The PDK used here is ASAP7 with modified .lib files: the timing, capacitance and power values were changed, while the .lef, .gds and wire RC files are unchanged. All results below are for the modified .lib, and differ from what the original PDK gives.

<file path="src/rtl/axi_sub_pkg.sv">
// Shared encodings for the AXI write subordinate: burst types, responses, FSM states.
package axi_sub_pkg;

  typedef enum logic [1:0] {
    BURST_FIXED = 2'b00,
    BURST_INCR  = 2'b01,
    BURST_WRAP  = 2'b10,
    BURST_RSVD  = 2'b11
  } burst_e;

  typedef enum logic [1:0] {
    RESP_OKAY   = 2'b00,
    RESP_EXOKAY = 2'b01,
    RESP_SLVERR = 2'b10,
    RESP_DECERR = 2'b11
  } resp_e;

  typedef enum logic [1:0] {
    IDLE = 2'b00,
    DATA = 2'b01,
    RESP = 2'b10
  } state_e;

endpackage

</file>
<file path="src/rtl/axi_wr_subordinate_if.sv">
// AXI write-channel bundle (AW, W, B) between a write master and the subordinate.
interface axi_wr_subordinate_if #(
  parameter int ADDR_WIDTH = 32,
  parameter int DATA_WIDTH = 64,
  parameter int ID_WIDTH   = 3
);

  logic                      awvalid;
  logic                      awready;
  logic [ID_WIDTH-1:0]       awid;
  logic [ADDR_WIDTH-1:0]     awaddr;
  logic [7:0]                awlen;
  logic [2:0]                awsize;
  logic [1:0]                awburst;

  logic                      wvalid;
  logic                      wready;
  logic [DATA_WIDTH-1:0]     wdata;
  logic [DATA_WIDTH/8-1:0]   wstrb;
  logic                      wlast;

  logic                      bvalid;
  logic                      bready;
  logic [ID_WIDTH-1:0]       bid;
  logic [1:0]                bresp;

  modport master (
    output awvalid, awid, awaddr, awlen, awsize, awburst,
    output wvalid, wdata, wstrb, wlast,
    output bready,
    input  awready, wready, bvalid, bid, bresp
  );

  modport slave (
    input  awvalid, awid, awaddr, awlen, awsize, awburst,
    input  wvalid, wdata, wstrb, wlast,
    input  bready,
    output awready, wready, bvalid, bid, bresp
  );

endinterface

</file>
<file path="src/rtl/axi_sync_fifo.sv">
// Synchronous FIFO, registered storage, data visible at o_dat while not empty.
// Push is refused only when full with no simultaneous pop; pop of an empty FIFO is ignored.
module axi_sync_fifo #(
  parameter int WIDTH = 8,
  parameter int DEPTH = 8
) (
  input  logic             clk,
  input  logic             rst_n,
  input  logic             i_push,
  input  logic [WIDTH-1:0] i_dat,
  input  logic             i_pop,
  output logic [WIDTH-1:0] o_dat,
  output logic             o_full,
  output logic             o_empty
);

  localparam int AW = $clog2(DEPTH);

  logic [AW:0]      r_wptr;
  logic [AW:0]      r_rptr;
  logic [WIDTH-1:0] r_mem [DEPTH];
  logic             w_do_push;
  logic             w_do_pop;

  assign o_empty   = (r_wptr == r_rptr);
  assign o_full    = (r_wptr[AW] != r_rptr[AW]) && (r_wptr[AW-1:0] == r_rptr[AW-1:0]);
  assign w_do_pop  = i_pop & ~o_empty;
  assign w_do_push = i_push & (~o_full | w_do_pop);
  assign o_dat     = r_mem[r_rptr[AW-1:0]];

  always_ff @(posedge clk or negedge rst_n) begin
    if (!rst_n) begin
      r_wptr <= '0;
      r_rptr <= '0;
    end else begin
      if (w_do_push) r_wptr <= r_wptr + 1'b1;
      if (w_do_pop)  r_rptr <= r_rptr + 1'b1;
    end
  end

  // Storage is not reset; the pointers alone define what is valid.
  always_ff @(posedge clk) begin
    if (w_do_push) r_mem[r_wptr[AW-1:0]] <= i_dat;
  end

endmodule

</file>
<file path="src/rtl/axi_wr_subordinate.sv">
// AXI write subordinate with early-write-data buffer and word memory; one outstanding write,
// AW-to-bvalid len+2 cycles with data buffered; W stalls only when the buffer is full.
module axi_wr_subordinate
  import axi_sub_pkg::*;
#(
  parameter int ADDR_WIDTH = 32,
  parameter int DATA_WIDTH = 64,
  parameter int ID_WIDTH   = 3,
  parameter int WDEPTH     = 8,
  parameter int MEM_WORDS  = 16
) (
  input  logic                          aclk,
  input  logic                          aresetn,
  axi_wr_subordinate_if.slave           s_axi,
  input  logic [$clog2(MEM_WORDS)-1:0]  dbg_idx,
  output logic [DATA_WIDTH-1:0]         dbg_data
);

  localparam int STRB_W = DATA_WIDTH / 8;
  localparam int LG     = $clog2(STRB_W);
  localparam int IDX_W  = $clog2(MEM_WORDS);
  localparam int FW     = DATA_WIDTH + STRB_W + 1;
  localparam logic [2:0] MAX_SIZE = 3'(LG);

  state_e                r_state;
  state_e                w_state_nxt;
  logic [ID_WIDTH-1:0]   r_id;
  logic [ADDR_WIDTH-1:0] r_addr;
  logic [ADDR_WIDTH-1:0] r_wrap_mask;
  logic [7:0]            r_len;
  logic [7:0]            r_beat;
  logic [2:0]            r_size;
  burst_e                r_burst;
  logic                  r_err;
  logic [DATA_WIDTH-1:0] r_mem [MEM_WORDS];

  logic                  w_awready;
  logic                  w_bvalid;
  logic                  w_aw_hs;
  logic                  w_push;
  logic                  w_pop;
  logic                  w_full;
  logic                  w_empty;
  logic [FW-1:0]         w_fifo_in;
  logic [FW-1:0]         w_fifo_out;
  logic [DATA_WIDTH-1:0] w_bdata;
  logic [STRB_W-1:0]     w_bstrb;
  logic                  w_blast;
  logic                  w_last_beat;
  logic                  w_in_range;
  logic [ADDR_WIDTH-1:0] w_aw_mask;
  logic [ADDR_WIDTH-1:0] w_step;
  logic [ADDR_WIDTH-1:0] w_word;
  logic [ADDR_WIDTH-1:0] w_addr_nxt;
  logic [IDX_W-1:0]      w_widx;

  // W buffer: accepts data regardless of AW state, so masters may send data first.
  assign w_push    = s_axi.wvalid & s_axi.wready;
  assign w_fifo_in = {s_axi.wdata, s_axi.wstrb, s_axi.wlast};
  assign {w_bdata, w_bstrb, w_blast} = w_fifo_out;

  axi_sync_fifo #(
    .WIDTH (FW),
    .DEPTH (WDEPTH)
  ) u_wbuf (
    .clk     (aclk),
    .rst_n   (aresetn),
    .i_push  (w_push),
    .i_dat   (w_fifo_in),
    .i_pop   (w_pop),
    .o_dat   (w_fifo_out),
    .o_full  (w_full),
    .o_empty (w_empty)
  );

  assign s_axi.wready  = aresetn & ~w_full;
  assign s_axi.awready = aresetn & w_awready;
  assign s_axi.bvalid  = w_bvalid;
  assign s_axi.bid     = r_id;
  assign s_axi.bresp   = r_err ? RESP_SLVERR : RESP_OKAY;
  assign w_aw_hs       = s_axi.awvalid & s_axi.awready;

  always_ff @(posedge aclk or negedge aresetn) begin
    if (!aresetn) r_state <= IDLE;
    else          r_state <= w_state_nxt;
  end

  always_comb begin
    w_state_nxt = r_state;
    w_awready   = 1'b0;
    w_bvalid    = 1'b0;
    w_pop       = 1'b0;
    unique case (r_state)
      IDLE: begin
        w_awready = 1'b1;
        if (s_axi.awvalid) w_state_nxt = DATA;
      end
      DATA: begin
        w_pop = ~w_empty;
        if (!w_empty && w_last_beat) w_state_nxt = RESP;
      end
      RESP: begin
        w_bvalid = 1'b1;
        if (s_axi.bready) w_state_nxt = IDLE;
      end
      default: w_state_nxt = IDLE;
    endcase
  end

  // Wrap region is (len+1) transfers of 2^size bytes, aligned to its own size.
  assign w_aw_mask   = ((ADDR_WIDTH'(s_axi.awlen) + ADDR_WIDTH'(1)) << s_axi.awsize) - ADDR_WIDTH'(1);
  assign w_step      = ADDR_WIDTH'(1) << r_size;
  assign w_word      = r_addr >> LG;
  assign w_in_range  = (w_word < ADDR_WIDTH'(MEM_WORDS));
  assign w_widx      = w_word[IDX_W-1:0];
  assign w_last_beat = (r_beat == r_len);

  always_comb begin
    w_addr_nxt = r_addr + w_step;
    case (r_burst)
      BURST_FIXED: w_addr_nxt = r_addr;
      BURST_WRAP:  w_addr_nxt = (r_addr & ~r_wrap_mask) | ((r_addr + w_step) & r_wrap_mask);
      default:     w_addr_nxt = r_addr + w_step;
    endcase
  end

  always_ff @(posedge aclk or negedge aresetn) begin
    if (!aresetn) begin
      r_id        <= '0;
      r_addr      <= '0;
      r_wrap_mask <= '0;
      r_len       <= '0;
      r_beat      <= '0;
      r_size      <= '0;
      r_burst     <= BURST_INCR;
      r_err       <= 1'b0;
    end else if (w_aw_hs) begin
      r_id        <= s_axi.awid;
      r_addr      <= s_axi.awaddr;
      r_wrap_mask <= w_aw_mask;
      r_len       <= s_axi.awlen;
      r_beat      <= '0;
      r_size      <= s_axi.awsize;
      r_burst     <= burst_e'(s_axi.awburst);
      r_err       <= (s_axi.awsize > MAX_SIZE) || (s_axi.awburst == BURST_RSVD);
    end else if (w_pop) begin
      r_addr <= w_addr_nxt;
      r_beat <= r_beat + 8'd1;
      // The beat count still ends the burst; a misplaced wlast only poisons the response.
      if (!w_in_range || (w_blast != w_last_beat)) r_err <= 1'b1;
    end
  end

  always_ff @(posedge aclk) begin
    if (w_pop && w_in_range) begin
      for (int b = 0; b < STRB_W; b++) begin
        if (w_bstrb[b]) r_mem[w_widx][8*b +: 8] <= w_bdata[8*b +: 8];
      end
    end
  end

  assign dbg_data = r_mem[dbg_idx];

endmodule

</file>
<file path="src/flat_wrapper.sv">
// flat-port wrapper written by rule: the top's interface ports become plain ports
module axi_wr_subordinate_flat import axi_sub_pkg::*;
#(
  parameter int ADDR_WIDTH = 32,
  parameter int DATA_WIDTH = 64,
  parameter int ID_WIDTH   = 3,
  parameter int WDEPTH     = 8,
  parameter int MEM_WORDS  = 16
)
  (aclk, aresetn, dbg_idx, dbg_data, s_axi_awvalid, s_axi_awid, s_axi_awaddr, s_axi_awlen, s_axi_awsize, s_axi_awburst, s_axi_wvalid, s_axi_wdata, s_axi_wstrb, s_axi_wlast, s_axi_bready, s_axi_awready, s_axi_wready, s_axi_bvalid, s_axi_bid, s_axi_bresp);
  axi_wr_subordinate_if #(.ADDR_WIDTH(ADDR_WIDTH), .DATA_WIDTH(DATA_WIDTH), .ID_WIDTH(ID_WIDTH)) s_axi_i ();
  input  logic aclk;
  input  logic aresetn;
  input  logic [$clog2(MEM_WORDS)-1:0] dbg_idx;
  output logic [DATA_WIDTH-1:0] dbg_data;
  input wire logic [$bits(s_axi_i.awvalid)-1:0] s_axi_awvalid;
  input wire logic [$bits(s_axi_i.awid)-1:0] s_axi_awid;
  input wire logic [$bits(s_axi_i.awaddr)-1:0] s_axi_awaddr;
  input wire logic [$bits(s_axi_i.awlen)-1:0] s_axi_awlen;
  input wire logic [$bits(s_axi_i.awsize)-1:0] s_axi_awsize;
  input wire logic [$bits(s_axi_i.awburst)-1:0] s_axi_awburst;
  input wire logic [$bits(s_axi_i.wvalid)-1:0] s_axi_wvalid;
  input wire logic [$bits(s_axi_i.wdata)-1:0] s_axi_wdata;
  input wire logic [$bits(s_axi_i.wstrb)-1:0] s_axi_wstrb;
  input wire logic [$bits(s_axi_i.wlast)-1:0] s_axi_wlast;
  input wire logic [$bits(s_axi_i.bready)-1:0] s_axi_bready;
  output wire logic [$bits(s_axi_i.awready)-1:0] s_axi_awready;
  output wire logic [$bits(s_axi_i.wready)-1:0] s_axi_wready;
  output wire logic [$bits(s_axi_i.bvalid)-1:0] s_axi_bvalid;
  output wire logic [$bits(s_axi_i.bid)-1:0] s_axi_bid;
  output wire logic [$bits(s_axi_i.bresp)-1:0] s_axi_bresp;
  assign s_axi_i.awvalid = s_axi_awvalid;
  assign s_axi_i.awid = s_axi_awid;
  assign s_axi_i.awaddr = s_axi_awaddr;
  assign s_axi_i.awlen = s_axi_awlen;
  assign s_axi_i.awsize = s_axi_awsize;
  assign s_axi_i.awburst = s_axi_awburst;
  assign s_axi_i.wvalid = s_axi_wvalid;
  assign s_axi_i.wdata = s_axi_wdata;
  assign s_axi_i.wstrb = s_axi_wstrb;
  assign s_axi_i.wlast = s_axi_wlast;
  assign s_axi_i.bready = s_axi_bready;
  assign s_axi_awready = s_axi_i.awready;
  assign s_axi_wready = s_axi_i.wready;
  assign s_axi_bvalid = s_axi_i.bvalid;
  assign s_axi_bid = s_axi_i.bid;
  assign s_axi_bresp = s_axi_i.bresp;
  axi_wr_subordinate #(.ADDR_WIDTH(ADDR_WIDTH), .DATA_WIDTH(DATA_WIDTH), .ID_WIDTH(ID_WIDTH), .WDEPTH(WDEPTH), .MEM_WORDS(MEM_WORDS)) u_core (.aclk(aclk), .aresetn(aresetn), .s_axi(s_axi_i), .dbg_idx(dbg_idx), .dbg_data(dbg_data));
endmodule
</file>
<file path="config.mk">
export PLATFORM = asap7
export DESIGN_NAME = axi_wr_subordinate_flat
export DESIGN_NICKNAME = d
export VERILOG_FILES = /design/src/rtl/axi_sub_pkg.sv /design/src/rtl/axi_wr_subordinate_if.sv /design/src/rtl/axi_sync_fifo.sv /design/src/rtl/axi_wr_subordinate.sv /design/src/flat_wrapper.sv
export SDC_FILE = /design/constraint.sdc
export NUM_CORES = 2
export LEC_CHECK = 0
export ABC_CLOCK_PERIOD_IN_PS = 2160
export BUFFER_PORTS_ARGS = -buffer_cell BUFx2_ASAP7_75t_R
export CELL_PAD_IN_SITES_DETAIL_PLACEMENT = 0
export CELL_PAD_IN_SITES_GLOBAL_PLACEMENT = 1
export CORE_ASPECT_RATIO = 1.1
export CORE_MARGIN = 1.2
export CORE_UTILIZATION = 25
export CORNER = WC
export DETAILED_ROUTE_END_ITERATION = 10
export PLACE_DENSITY = 0.56
export SETUP_SLACK_MARGIN = 50.0
export SLEW_MARGIN = 20
export SYNTH_ARGS = -nofsm -noshare
export SYNTH_HDL_FRONTEND = slang
export SYNTH_HIERARCHICAL = 1
export SYNTH_MINIMUM_KEEP_SIZE = 0
export SYNTH_SLANG_ARGS = --single-unit
export WC_NLDM_LIB_FILES = /design/modified/asap7sc7p5t_AO_RVT_SS_nldm_211120.lib /design/modified/asap7sc7p5t_INVBUF_RVT_SS_nldm_220122.lib /design/modified/asap7sc7p5t_OA_RVT_SS_nldm_211120.lib /design/modified/asap7sc7p5t_SIMPLE_RVT_SS_nldm_211120.lib /design/modified/asap7sc7p5t_SEQ_RVT_SS_nldm_220123.lib
</file>
<file path="constraint.sdc">
# times in ps, capacitances in fF
create_clock -name aclk -period 2160 [get_ports aclk]
set_input_delay 648 -clock aclk [delete_from_list [all_inputs] [get_ports aclk]]
set_output_delay 648 -clock aclk [all_outputs]
set_load 2 [all_outputs]
</file>
<file path="asap7_excerpts/config.mk">
# Some lines of asap7/config.mk
# A value set with ?= is a default, which the design's own settings replace.
export DONT_USE_CELLS          = *x1p*_ASAP7* *xp*_ASAP7*
export DONT_USE_CELLS          += SDF* ICG*
export IO_PLACER_H             ?= M4
export IO_PLACER_V             ?= M5
export MIN_ROUTING_LAYER       ?= M2
export MIN_CLK_ROUTING_LAYER   ?= M4
export MAX_ROUTING_LAYER       ?= M7
</file>
<file path="asap7_excerpts/tech.lef">
# Some lines of asap7/lef/asap7_tech_1x_201209.lef
LAYER M2
  TYPE ROUTING ;
  DIRECTION HORIZONTAL ;
  WIDTH 0.018 ;
  PITCH 0.045 0.036 ;
END M2
LAYER M3
  TYPE ROUTING ;
  DIRECTION VERTICAL ;
  PITCH 0.036 ;
  WIDTH 0.018 ;
END M3
LAYER M4
  TYPE ROUTING ;
  DIRECTION HORIZONTAL ;
  PITCH 0.048 ;
  WIDTH 0.024 ;
END M4
LAYER M5
  TYPE ROUTING ;
  DIRECTION VERTICAL ;
  PITCH 0.048 ;
  WIDTH 0.024 ;
END M5
LAYER M6
  TYPE ROUTING ;
  DIRECTION HORIZONTAL ;
  PITCH 0.064 ;
  WIDTH 0.032 ;
END M6
LAYER M7
  TYPE ROUTING ;
  DIRECTION VERTICAL ;
  PITCH 0.064 ;
  WIDTH 0.032 ;
  TYPE ROUTING ;
  DIRECTION VERTICAL ;
END M7
# Some lines of asap7/lef/asap7sc7p5t_28_R_1x_220121a.lef
SITE asap7sc7p5t
  CLASS CORE ;
  SIZE 0.054 BY 0.270 ;
END asap7sc7p5t
</file>
<file path="asap7_excerpts/setRC.tcl">
# Some lines of asap7/setRC.tcl
# Resistance in kohm and capacitance in fF, per um of wire. Final timing uses extracted values instead.
set_layer_rc -layer M2 -resistance 4.62311E-02 -capacitance 1.84542E-01
set_layer_rc -layer M3 -resistance 3.63251E-02 -capacitance 1.53955E-01
set_layer_rc -layer M4 -resistance 2.03083E-02 -capacitance 1.89434E-01
set_layer_rc -layer M5 -resistance 1.93005E-02 -capacitance 1.71593E-01
set_layer_rc -layer M6 -resistance 1.18619E-02 -capacitance 1.76146E-01
set_layer_rc -layer M7 -resistance 1.25311E-02 -capacitance 1.47030E-01
set_wire_rc -signal -resistance 3.23151E-02 -capacitance 1.73323E-01
set_wire_rc -clock -resistance 5.13971E-02 -capacitance 1.44549E-01
</file>
<file path="asap7_excerpts/modified/cells.lib">
/* modified .lib (not the original values) */
/* An excerpt, not the whole library; the values are the modified ones that the flow read. It holds,
   for a selection of cell families, the type with the most total area after synthesis. It also
   covers part of the worst setup path after synthesis. Some of that path's arcs have their delay
   table, with only the index points near the path's slews and loads. Where several tables fit an
   arc's edges, the slowest sets its delay; tables that set no delay on this path are left out. The
   other tables are samples, cut to their first index points. All files have the units and
   conditions of the first. Everything else is left out. */
/* /design/modified/asap7sc7p5t_AO_RVT_SS_nldm_211120.lib (modified) */
library (asap7sc7p5t_AO_RVT_SS_nldm_211120) {
  delay_model : table_lookup;
  capacitive_load_unit (1,ff);
  leakage_power_unit : "1pW";
  time_unit : "1ps";
  voltage_unit : "1V";
  input_threshold_pct_fall : 50;
  input_threshold_pct_rise : 50;
  nom_voltage : 0.63;
  output_threshold_pct_fall : 50;
  output_threshold_pct_rise : 50;
  slew_lower_threshold_pct_fall : 10;
  slew_lower_threshold_pct_rise : 10;
  slew_upper_threshold_pct_fall : 90;
  slew_upper_threshold_pct_rise : 90;
  lu_table_template (delay_template_7x7_x1) {
    variable_1 : input_net_transition;
    variable_2 : total_output_net_capacitance;
  }
  power_lut_template (power_template_7x7_x1) {
    variable_1 : input_transition_time;
    variable_2 : total_output_net_capacitance;
  }
  cell (AO21x1_ASAP7_75t_R) {
    area : 0.08748;
    leakage_power () {
      value : 1276.46;
    }
    pin (Y) {
      direction : output;
      function : "(A1 * A2) + (B)";
      timing () {
        related_pin : "A2";
        timing_sense : positive_unate;
        timing_type : combinational;
        cell_fall (delay_template_7x7_x1) {
          index_1 ("5, 10");
          index_2 ("1.44, 2.88, 5.76");
          values ( \
            "40.234, 49.7507, 67.2035", \
            "41.6229, 51.1644, 68.6281" \
          );
        }
      }
      internal_power () {
        related_pin : "B";
        when : "(!A1 * !A2)";
        rise_power (power_template_7x7_x1) {
          index_1 ("5, 10");
          index_2 ("0.72, 1.44");
          values ( \
            "0.0743107, 0.0767484", \
            "0.0721581, 0.0746902" \
          );
        }
      }
    }
    pin (A1) {
      direction : input;
      capacitance : 0.493926;
    }
    pin (A2) {
      direction : input;
      capacitance : 0.507122;
    }
    pin (B) {
      direction : input;
      capacitance : 0.507975;
    }
  }
}
/* /design/modified/asap7sc7p5t_INVBUF_RVT_SS_nldm_220122.lib (modified) */
library (asap7sc7p5t_INVBUF_RVT_SS_nldm_211120) {
  lu_table_template (delay_template_7x7_x1) {
    variable_1 : input_net_transition;
    variable_2 : total_output_net_capacitance;
  }
  cell (BUFx2_ASAP7_75t_R) {
    area : 0.0729;
    leakage_power () {
      value : 1452.14;
    }
    pin (Y) {
      direction : output;
      function : "A";
      timing () {
        related_pin : "A";
        timing_sense : positive_unate;
        timing_type : combinational;
        cell_rise (delay_template_7x7_x1) {
          index_1 ("5, 10, 20, 40, 80, 160");
          index_2 ("1.44, 2.88, 5.76, 11.52");
          values ( \
            "24.6512, 30.0018, 39.7591, 58.6279", \
            "26.5672, 31.9419, 41.5987, 60.55", \
            "30.196, 35.5221, 45.2883, 64.1653", \
            "37.069, 42.4159, 52.1911, 70.9834", \
            "47.3624, 52.8599, 62.7632, 81.688", \
            "61.5401, 67.3739, 77.3526, 96.3914" \
          );
        }
      }
    }
    pin (A) {
      direction : input;
      capacitance : 0.521695;
    }
  }
  cell (INVx1_ASAP7_75t_R) {
    area : 0.04374;
    leakage_power () {
      value : 685.943;
    }
    pin (Y) {
      direction : output;
      function : "!A";
      timing () {
        related_pin : "A";
        timing_sense : negative_unate;
        timing_type : combinational;
        cell_rise (delay_template_7x7_x1) {
          index_1 ("5, 10");
          index_2 ("0.72, 1.44");
          values ( \
            "11.2277, 16.5243", \
            "13.2272, 18.5604" \
          );
        }
      }
    }
    pin (A) {
      direction : input;
      capacitance : 0.763971;
    }
  }
}
/* /design/modified/asap7sc7p5t_OA_RVT_SS_nldm_211120.lib (modified) */
library (asap7sc7p5t_OA_RVT_SS_nldm_211120) {
  lu_table_template (delay_template_7x7_x1) {
    variable_1 : input_net_transition;
    variable_2 : total_output_net_capacitance;
  }
  cell (OA211x2_ASAP7_75t_R) {
    area : 0.11664;
    pin (Y) {
      direction : output;
      function : "(A1 * B * C) + (A2 * B * C)";
      timing () {
        related_pin : "B";
        timing_sense : positive_unate;
        timing_type : combinational;
        when : "(A1 * A2 * C)";
        cell_fall (delay_template_7x7_x1) {
          index_1 ("10, 20, 40");
          index_2 ("1.44, 2.88");
          values ( \
            "40.233, 44.8397", \
            "42.6029, 47.2077", \
            "47.801, 52.4027" \
          );
        }
      }
    }
    pin (A1) {
      direction : input;
      capacitance : 0.493245;
    }
    pin (A2) {
      direction : input;
      capacitance : 0.524729;
    }
    pin (B) {
      direction : input;
      capacitance : 0.397787;
    }
    pin (C) {
      direction : input;
      capacitance : 0.40892;
    }
  }
  cell (OA21x2_ASAP7_75t_R) {
    area : 0.10206;
    leakage_power () {
      value : 3094.64;
    }
    pin (Y) {
      direction : output;
      function : "(A1 * B) + (A2 * B)";
      timing () {
        related_pin : "B";
        timing_sense : positive_unate;
        timing_type : combinational;
        when : "(A1 * !A2)";
        cell_fall (delay_template_7x7_x1) {
          index_1 ("10, 20");
          index_2 ("1.44, 2.88");
          values ( \
            "19.7158, 23.0358", \
            "22.4815, 25.8048" \
          );
        }
      }
    }
    pin (A1) {
      direction : input;
      capacitance : 0.559175;
    }
    pin (A2) {
      direction : input;
      capacitance : 0.591787;
    }
    pin (B) {
      direction : input;
      capacitance : 0.579453;
    }
  }
}
/* /design/modified/asap7sc7p5t_SIMPLE_RVT_SS_nldm_211120.lib (modified) */
library (asap7sc7p5t_SIMPLE_RVT_SS_nldm_211120) {
  lu_table_template (delay_template_7x7_x1) {
    variable_1 : input_net_transition;
    variable_2 : total_output_net_capacitance;
  }
  power_lut_template (power_template_7x7_x1) {
    variable_1 : input_transition_time;
    variable_2 : total_output_net_capacitance;
  }
  cell (AND3x1_ASAP7_75t_R) {
    area : 0.08748;
    leakage_power () {
      value : 1628.42;
    }
    pin (Y) {
      direction : output;
      function : "(A * B * C)";
      timing () {
        related_pin : "A";
        timing_sense : positive_unate;
        timing_type : combinational;
        cell_rise (delay_template_7x7_x1) {
          index_1 ("5, 10, 20");
          index_2 ("0.72, 1.44");
          values ( \
            "23.9486, 28.3052", \
            "24.8526, 29.1835", \
            "26.9248, 31.2684" \
          );
        }
      }
    }
    pin (A) {
      direction : input;
      capacitance : 0.685835;
    }
    pin (B) {
      direction : input;
      capacitance : 0.638916;
    }
    pin (C) {
      direction : input;
      capacitance : 0.637929;
    }
  }
  cell (FAx1_ASAP7_75t_R) {
    area : 0.20412;
    leakage_power () {
      value : 2529.18;
    }
    pin (CON) {
      direction : output;
      function : "(!A * !B) + (!A * !CI) + (!B * !CI)";
      timing () {
        related_pin : "A";
        timing_sense : negative_unate;
        timing_type : combinational;
        cell_rise (delay_template_7x7_x1) {
          index_1 ("5, 10, 20");
          index_2 ("0.72, 1.44, 2.88");
          values ( \
            "20.6071, 27.1995, 40.2736", \
            "21.8108, 28.4234, 41.5288", \
            "23.9371, 30.5732, 43.6663" \
          );
        }
      }
    }
    pin (SN) {
      direction : output;
      function : "(A * B * !CI) + (A * !B * CI) + (!A * B * CI) + (!A * !B * !CI)";
    }
    pin (A) {
      direction : input;
      capacitance : 1.63098;
    }
    pin (B) {
      direction : input;
      capacitance : 1.78458;
    }
    pin (CI) {
      direction : input;
      capacitance : 1.35422;
    }
  }
  cell (NAND2x1_ASAP7_75t_R) {
    area : 0.08748;
    leakage_power () {
      value : 805.721;
    }
    pin (Y) {
      direction : output;
      function : "(!A) + (!B)";
      timing () {
        related_pin : "B";
        timing_sense : negative_unate;
        timing_type : combinational;
        cell_fall (delay_template_7x7_x1) {
          index_1 ("40, 80");
          index_2 ("0.72, 1.44");
          values ( \
            "22.7326, 29.2319", \
            "29.0994, 38.0149" \
          );
        }
      }
      internal_power () {
        related_pin : "B";
        rise_power (power_template_7x7_x1) {
          index_1 ("5, 10, 20");
          index_2 ("0.72, 1.44, 2.88");
          values ( \
            "0.185801, 0.191612, 0.19584", \
            "0.17817, 0.185447, 0.190487", \
            "0.172244, 0.17617, 0.183517" \
          );
        }
      }
    }
    pin (A) {
      direction : input;
      capacitance : 1.00814;
    }
    pin (B) {
      direction : input;
      capacitance : 1.00764;
    }
  }
  cell (NOR2x1_ASAP7_75t_R) {
    area : 0.08748;
    leakage_power () {
      value : 1122.6;
    }
    pin (Y) {
      direction : output;
      function : "(!A * !B)";
      timing () {
        related_pin : "A";
        timing_sense : negative_unate;
        timing_type : combinational;
        cell_rise (delay_template_7x7_x1) {
          index_1 ("5, 10, 20");
          index_2 ("0.72, 1.44");
          values ( \
            "14.2236, 18.9667", \
            "15.8883, 20.6666", \
            "18.7702, 23.5842" \
          );
        }
      }
    }
    pin (A) {
      direction : input;
      capacitance : 1.22227;
    }
    pin (B) {
      direction : input;
      capacitance : 1.24235;
    }
  }
  cell (OR3x1_ASAP7_75t_R) {
    area : 0.08748;
    leakage_power () {
      value : 1105.6;
    }
    pin (Y) {
      direction : output;
      function : "(A) + (B) + (C)";
      timing () {
        related_pin : "C";
        timing_sense : positive_unate;
        timing_type : combinational;
        cell_fall (delay_template_7x7_x1) {
          index_1 ("5, 10, 20, 40");
          index_2 ("0.72, 1.44, 2.88");
          values ( \
            "29.7622, 33.5739, 39.8059", \
            "30.5554, 34.3708, 40.6142", \
            "31.94, 35.7495, 41.979", \
            "34.4734, 38.2784, 44.4867" \
          );
        }
      }
    }
    pin (A) {
      direction : input;
      capacitance : 0.763359;
    }
    pin (B) {
      direction : input;
      capacitance : 0.710155;
    }
    pin (C) {
      direction : input;
      capacitance : 0.710879;
    }
  }
  cell (TIEHIx1_ASAP7_75t_R) {
    area : 0.04374;
    leakage_power () {
      value : 1.07209;
    }
    pin (H) {
      direction : output;
      function : "1";
    }
  }
  cell (XNOR2x2_ASAP7_75t_R) {
    area : 0.16038;
    leakage_power () {
      value : 2525.57;
    }
    pin (Y) {
      direction : output;
      function : "(A * B) + (!A * !B)";
      timing () {
        related_pin : "A";
        timing_sense : positive_unate;
        timing_type : combinational;
        when : "B";
        cell_rise (delay_template_7x7_x1) {
          index_1 ("5, 10");
          index_2 ("1.44, 2.88, 5.76");
          values ( \
            "37.7043, 44.6626, 56.6854", \
            "39.2691, 46.2299, 58.2538" \
          );
        }
      }
    }
    pin (A) {
      direction : input;
      capacitance : 0.99241;
    }
    pin (B) {
      direction : input;
      capacitance : 0.94467;
    }
  }
}
/* /design/modified/asap7sc7p5t_SEQ_RVT_SS_nldm_220123.lib (modified) */
library (asap7sc7p5t_SEQ_RVT_SS_nldm_220123) {
  lu_table_template (delay_template_7x7) {
    variable_1 : input_net_transition;
    variable_2 : total_output_net_capacitance;
  }
  power_lut_template (passive_power_template_7x1) {
    variable_1 : input_transition_time;
  }
  cell (DFFHQNx1_ASAP7_75t_R) {
    area : 0.2916;
    leakage_power () {
      value : 3714.92;
    }
    pin (QN) {
      direction : output;
      function : "IQN";
      timing () {
        related_pin : "CLK";
        timing_sense : non_unate;
        timing_type : rising_edge;
        cell_rise (delay_template_7x7) {
          index_1 ("5, 10, 20");
          index_2 ("0.72, 1.44, 2.88");
          values ( \
            "79.2275, 88.0149, 102.404", \
            "81.3056, 90.087, 104.483", \
            "85.5378, 94.3136, 108.704" \
          );
        }
      }
    }
    pin (CLK) {
      direction : input;
      capacitance : 0.553831;
      internal_power () {
        when : "(!D * !QN)";
        fall_power (passive_power_template_7x1) {
          index_1 ("5, 10, 20");
          values ( \
            "0.442276, 0.440215, 0.4362" \
          );
        }
      }
    }
    pin (D) {
      direction : input;
      capacitance : 0.65066;
    }
    ff (IQN,IQNN) {
      clocked_on : "CLK";
      next_state : "!D";
    }
  }
}
</file>
(results with the modified .lib)
* After elaboration in Yosys (flattened, before gate mapping)
Memory sizes are Yosys's and may differ from the RTL's.
Cells that the tools add are included.
** Operators by class
- $lt $le $gt $ge :: 2
- $add $sub $neg :: 6
- Reductions and logical operators :: 14
- Equal/unequal tests :: 13
- Bitwise operators :: 13
- Shifts and indexed selects :: 2
- Muxes and demuxes :: 42
** Operator list (count)
- 32-bit AND :: 2
- 32-bit 2-to-1 mux :: 2
- 32-bit one-hot mux with 2 select lines :: 1
- 32-bit adder :: 1
- 1-bit 2-to-1 mux :: 32
- 32-bit inverter :: 1
- 32-bit OR :: 1
- 1-bit by 3-bit << shifter with 32-bit output (first input constant) :: 1
- 32-bit by 3-bit << shifter with 32-bit output :: 1
- 32-bit by 1-bit subtractor with 32-bit output (second input constant) :: 1
- 29-bit by 5-bit < comparator with 1-bit output (second input constant) :: 1
- 8-bit 2-to-1 mux :: 2
- 8-bit by 1-bit adder with 9-bit output (second input constant) :: 1
- 4-bit by 1-bit adder with 4-bit output (second input constant) :: 2
- 8-bit by 1-bit adder with 8-bit output (second input constant) :: 1
- 8-bit == test :: 1
- 2-bit 2-to-1 mux :: 4
- 1-bit AND :: 6
- 2-bit == test (second input constant) :: 3
- 2-bit one-hot mux with 3 select lines :: 1
- 4-bit == test :: 1
- 2-bit zero test :: 2
- 2-bit by 1-bit != test with 1-bit output (second input constant) :: 2
- 2-bit != test (second input constant) :: 2
- 12 further kinds :: 20
** Storage, ports and cells
- Memory bits (writable) :: 1608
- Output and inout port bits :: 72
- Flip-flop bits (word level) :: 99
- Word-level logic and storage cells :: 105
- Memories :: 2
** Memory list
- u_core.r_mem :: words 16, bits a word 64, rd ports 1, clocked after Yosys merged registers in 0, write ports 1, line axi_wr_subordinate.sv:35 : logic [DATA_WIDTH-1:0] r_mem [MEM_WORDS];
- u_core.u_wbuf.r_mem :: words 8, bits a word 73, rd ports 1, clocked after Yosys merged registers in 0, write ports 1, line axi_sync_fifo.sv:21 : logic [WIDTH-1:0] r_mem [DEPTH];

* Longest topological paths before layout
- Depth in word-level cells :: 8
- Depth in mapped cells :: 14
- Depth with buffers taken out :: 13

* Hierarchy
Netlist, hierarchy kept.
** By module, submodules not included
- axi_wr_subordinate :: cells an instance 6391, area each 799.319 um^2, instances 1, seq. area each 326.650 um^2
- axi_sync_fifo :: cells an instance 3415, area each 420.560 um^2, instances 1, seq. area each 173.327 um^2

* Worst setup path after synthesis
Ideal clock, no wire load.
- Path type :: input to output
- Start point :: input port dbg_idx[0]
- End point :: output port dbg_data[43]
- Buffers on the path :: 4
- Arrival time :: 1009.0 ps
- Setup slack :: 503.0 ps
- Cell stages on the path :: 9
- Path through :: BUFx2 > BUFx2 > BUFx2 > BUFx2 > NAND2x1 > OA211x2 > OR3x1 > OA21x2 > AO21x1
** Between the ends
- Word-level cells in the longest chain between the ends :: 1
** Ends and longest elaborated chain
- start: declaration :: line flat_wrapper.sv:14 : input logic [$clog2(MEM_WORDS)-1:0] dbg_idx;
- memory 16 x 64 bit
- end: declaration :: line flat_wrapper.sv:15 : output logic [DATA_WIDTH-1:0] dbg_data;
Every way passes these cells.

* Worst setup path after layout
- Start point :: input port dbg_idx[0]
- End point :: output port dbg_data[53]
Same word-level chain as after synthesis.

* Cells and area after synthesis, for the excerpt's cell types
** Cells by type
- DFFHQNx1 :: count 1608, area of all instances 468.893 um^2
- AO21x1 :: count 1392, area of all instances 121.772 um^2
- NAND2x1 :: count 1161, area of all instances 101.564 um^2
- OA21x2 :: count 812, area of all instances 82.873 um^2
- OA211x2 :: count 684, area of all instances 79.782 um^2
- AND3x1 :: count 735, area of all instances 64.298 um^2
- BUFx2 :: count 818, area of all instances 59.632 um^2
- INVx1 :: count 995, area of all instances 43.521 um^2
- OR3x1 :: count 367, area of all instances 32.105 um^2
- NOR2x1 :: count 236, area of all instances 20.645 um^2
- XNOR2x2 :: count 41, area of all instances 6.576 um^2
- FAx1 :: count 1, area of all instances 0.204 um^2
- TIEHIx1 :: count 2, area of all instances 0.087 um^2
- types not in the excerpt (39) :: count 954, area of all instances 137.927 um^2
- all cells :: count 9806, area of all instances 1219.879 um^2

* Worst setup path after synthesis, arc by arc
Ideal clock, no wire load.
** Launch
- Path type :: input to output
- Input arrival :: 648.0 ps
** Arc by arc
- BUFx2 :: timing arc A to Y, edges rise to rise, input transition 0.0 ps, load 4.17 fF, arc delay 32.5 ps, arrival at the output 680.5 ps
- BUFx2 :: timing arc A to Y, edges rise to rise, input transition 35.7 ps, load 5.22 fF, arc delay 48.9 ps, arrival at the output 729.4 ps
- BUFx2 :: timing arc A to Y, edges rise to rise, input transition 43.2 ps, load 5.22 fF, arc delay 51.2 ps, arrival at the output 780.5 ps
- BUFx2 :: timing arc A to Y, edges rise to rise, input transition 43.3 ps, load 10.08 fF, arc delay 67.2 ps, arrival at the output 847.7 ps
- NAND2x1 :: timing arc B to Y, edges rise to fall, input transition 77.4 ps, load 0.39 fF, arc delay 24.7 ps, arrival at the output 872.4 ps
- OA211x2 :: timing arc B to Y, edges fall to fall, input transition 28.9 ps, load 0.71 fF, arc delay 42.6 ps, arrival at the output 915.0 ps
- OR3x1 :: timing arc C to Y, edges fall to fall, input transition 15.4 ps, load 0.57 fF, arc delay 30.5 ps, arrival at the output 945.5 ps
- OA21x2 :: timing arc B to Y, edges fall to fall, input transition 12.3 ps, load 0.51 fF, arc delay 18.2 ps, arrival at the output 963.7 ps
- AO21x1 :: timing arc A2 to Y, edges fall to fall, input transition 9.9 ps, load 2.00 fF, arc delay 45.3 ps, arrival at the output 1009.0 ps
** At the end point
- Arrival time :: 1009.0 ps
- Required time :: 1512.0 ps
- Setup slack :: 503.0 ps

(results with the modified .lib)
==> run metrics <==
element type at the critical path end=primary output; Inserted Diodes=0; drt total wl=about 34,000 um; Rel. slew slack=17.07%; Multi-input gate area=between 500 and 600 sq um; Starting Density=about a quarter; Worst Clk Skew=roughly 21 ps; Non-Filler Instances=10.29k; ys async rst share=under 10%; synthesized cell area=between 1000 and 1500 sq um; final hold violation count=0; register bit total from synthesis=between 1.5k and 2k; max layer used=M7; Layout Nets=approximately 9.5k; Static Leak=15.78 uW; port bufs=200; hold slack final=102.9 ps; setup bufs post-CTS=0; Sequential Area=500.0 sq um; fill count=20.69k; core region area=4850 sq um; area leader, netlist=DFFHQNx1; Max Cap Viol=0; Iteration-0 DRC Markers=around 1.7k; Reg clk slew, reported paths=around 22 ps; Synth area leaders=DFFHQNx1 38%, AO21x1 10%, NAND2x1 8.3%; M2 wire length=14,200 um; Tmin final=approximately 1900 ps; hold crit path type=flop to flop; sequential cell area fraction in the yosys report=roughly 41%; M3 WL=approximately 17,000 um; row count=270; TNS Setup=0 ps; CTS tree=done; Cells after Synth=between 9k and 10k; routability cong.=between 0.5 and 0.6; most frequent CP cell=AO21x1; clock latency on the worst-skew pair=~150 ps; routed wl M4=between 2000 and 3000 um; global route overflow=0; setup ws final=between 200 and 300 ps; cts hold-fix bufs=0; Residual DRC=0; ys flop type=DFFHQNx1; htree depth=3; YS warnings=34; post-layout util=25.99%; most common cell after layout, fill and taps aside=DFFHQNx1; first-pass GRT wire length=48,010 um; Startpoint Class=primary input; Tcrit/Tclk final=between 80% and 90%; vias per inst=just over 8; clk sinks=1,690; peak supply drop=between 1 and 1.5 mV; worst path cell trace=BUFx8, BUFx5, BUFx10, NOR2x1, AO21x1, AO21x1, OA211x2, AO21x1, BUFx2; PD cells=~2500 nW/um^2; worst-margin pin slew=265.4 ps; pins over their slew limit=0; Final setup viols=0; Max Freq=around 0.52 GHz; Detail Placement HPWL=between 20,000 and 25,000 um; antenna viol nets, final=0; CTS buffer count=100; most frequent cells in the layout=1,608 x DFFHQNx1, 1,391 x AO21x1, 1,161 x NAND2x1, 989 x INVx1, 812 x OA21x2; largest net degree at the start of global routing=~110; Avg Cell Area, Syn=around 0.12 sq um; status=finished, final reports clean; unrepaired setup endpoints after global routing=false; Synth-to-Final Area Change=3.320%; Crit-path slowest cell=BUFx5; crit path max fanout=between 80 and 90; GRT Total Usage=7.447%; Die Wd=69.00 um; number of detailed-routing iterations run before antenna repair=6; post-synthesis cell type count=52; post-CTS sizing=0; Crit Path Category=primary input to primary output; Placed Cells=about 10k; worst slack, placed=263.0 ps; share of Yosys cell area claimed by the top area cell type=between 30 and 40%; fraction of layout cells with a size suffix above 1=roughly 25%; Top Ports=202; vias in the first global route=approximately 74k; Critical Path Max Stage Delay=~94 ps; arrival time worst endpoint=approximately 1300 ps; Die Ht=~76 um; total number of vias=roughly 85k; WL/cell=3.298 um; required time worst endpoint=approximately 1500 ps; flop-to-flop setup slack=846 ps; die area=approximately 5200 sq um; CTS Root Cell=BUFx16f; clk buf depth=3
-- kinds of logic after synthesis --
group	share of synthesized area [%]
buffers and inverters	10.01
AOI/OAI and AO/OA	27.81
DFF	40.99
adders and majority gates	0.02749
and+or+nand+nor	20.36
other	0.01076
xor gates and xnor gates	0.7936
-- synthesized netlist by cell type (4+ instances only) --
| library cell | n |
|---|---|
| OR3x1 | 367 |
| BUFx6f | 13 |
| INVx1 | 995 |
| BUFx4f | 15 |
| BUFx3 | 96 |
| AOI211x1 | 11 |
| OR4x1 | 21 |
| AND3x1 | 735 |
| AO21x2 | 99 |
| OR2x2 | 21 |
| AND5x1 | 6 |
| OAI21x1 | 8 |
| XNOR2x2 | 41 |
| NAND2x2 | 113 |
| AO211x2 | 4 |
| BUFx12f | 26 |
| OA21x2 | 812 |
| OA211x2 | 684 |
| BUFx2 | 818 |
| NAND2x1 | 1161 |
| OR5x1 | 13 |
| OA31x2 | 5 |
| AO221x1 | 5 |
| AND4x1 | 21 |
| NOR2x1 | 236 |
| AO32x1 | 7 |
| AND2x4 | 4 |
| NAND3x1 | 4 |
| XOR2x2 | 15 |
| XNOR2x1 | 4 |
| AO21x1 | 1392 |
| AOI21x1 | 312 |
| DFFHQNx1 | 1608 |
| DFFASRHQNx1 | 82 |
| AND2x2 | 26 |
-- sequential cells by signal, summed over array words and instances, names as in the netlist --
| signal | cells |
|---|---|
| u_core/r_mem | 1024 |
| u_core/u_wbuf/r_mem | 584 |
| u_core/r_addr | 32 |
| u_core/r_wrap_mask | 15 |
| u_core/r_beat | 8 |
| u_core/r_len | 8 |
| u_core/u_wbuf/r_rptr | 4 |
| u_core/u_wbuf/r_wptr | 4 |
| u_core/r_size | 3 |
| u_core/s_axi.bid | 3 |
| u_core/r_burst | 2 |
| u_core/r_state | 2 |
| u_core/r_err | 1 |
-- per-layer routing --
metal / track usage (%) / vias to the layer above
M7: 0.2050 / -
M6: 0.1653 / 4
M5: 0.8723 / 4
M4: 1.503 / 390
M3: 15.55 / 4042
M2: 17.81 / 48884
M1: - / 31973
-- area by class of cell --
type / instances / share of cell area [%]
clock buffers: 143 / 4.079
clock inverters: 38 / 0.2904
tie cells: 83 / 0.2880
flip-flops and latches: 1690 / 39.67
inverters: 997 / 3.483
multi-input cells: 6148 / 47.42
repair buffers: 374 / 2.895
well taps: 812 / 1.879
-- through the flow --
stage,total power (uW),instance area [sq um]
5_1_grt,3196,1260
4_1_cts,3113,1256
3_3_place_gp,2172,1199
2_1_floorplan,2089,1223
6_report,3098,1260
3_5_place_dp,2183,1201
-- power by group --
group          switching, uW  internal [uW]  leakage (uW)
registers                107            961          5.87
logic                    613            458          8.98
clock network            313            629         0.928
-- final timing paths --
check	cells after the start	startpoint	end
worst max-delay path	9	dbg_idx[0]	dbg_data[53]
worst min-delay path	1	u_core/r_wrap_mask[10]	u_core/r_wrap_mask[10]
worst max register to register	13	u_core/u_wbuf/r_rptr[2]	u_core/u_wbuf/r_mem[5][30]
worst min register to register	1	u_core/r_wrap_mask[10]	u_core/r_wrap_mask[10]
max in group asynchronous	2	aresetn	u_core/r_burst[0]
min in group asynchronous	1	aresetn	u_core/s_axi.bid[1]
-- critical path, delay by kind of cell --
| family | cells | cell delay, ps |
|---|---|---|
| and+or+nand+nor | 1 | 46 |
| AOI/OAI and AO/OA | 4 | 178 |
| buffers and inverters | 4 | 273 |
Note: power is estimated with default switching activity, not from simulation.
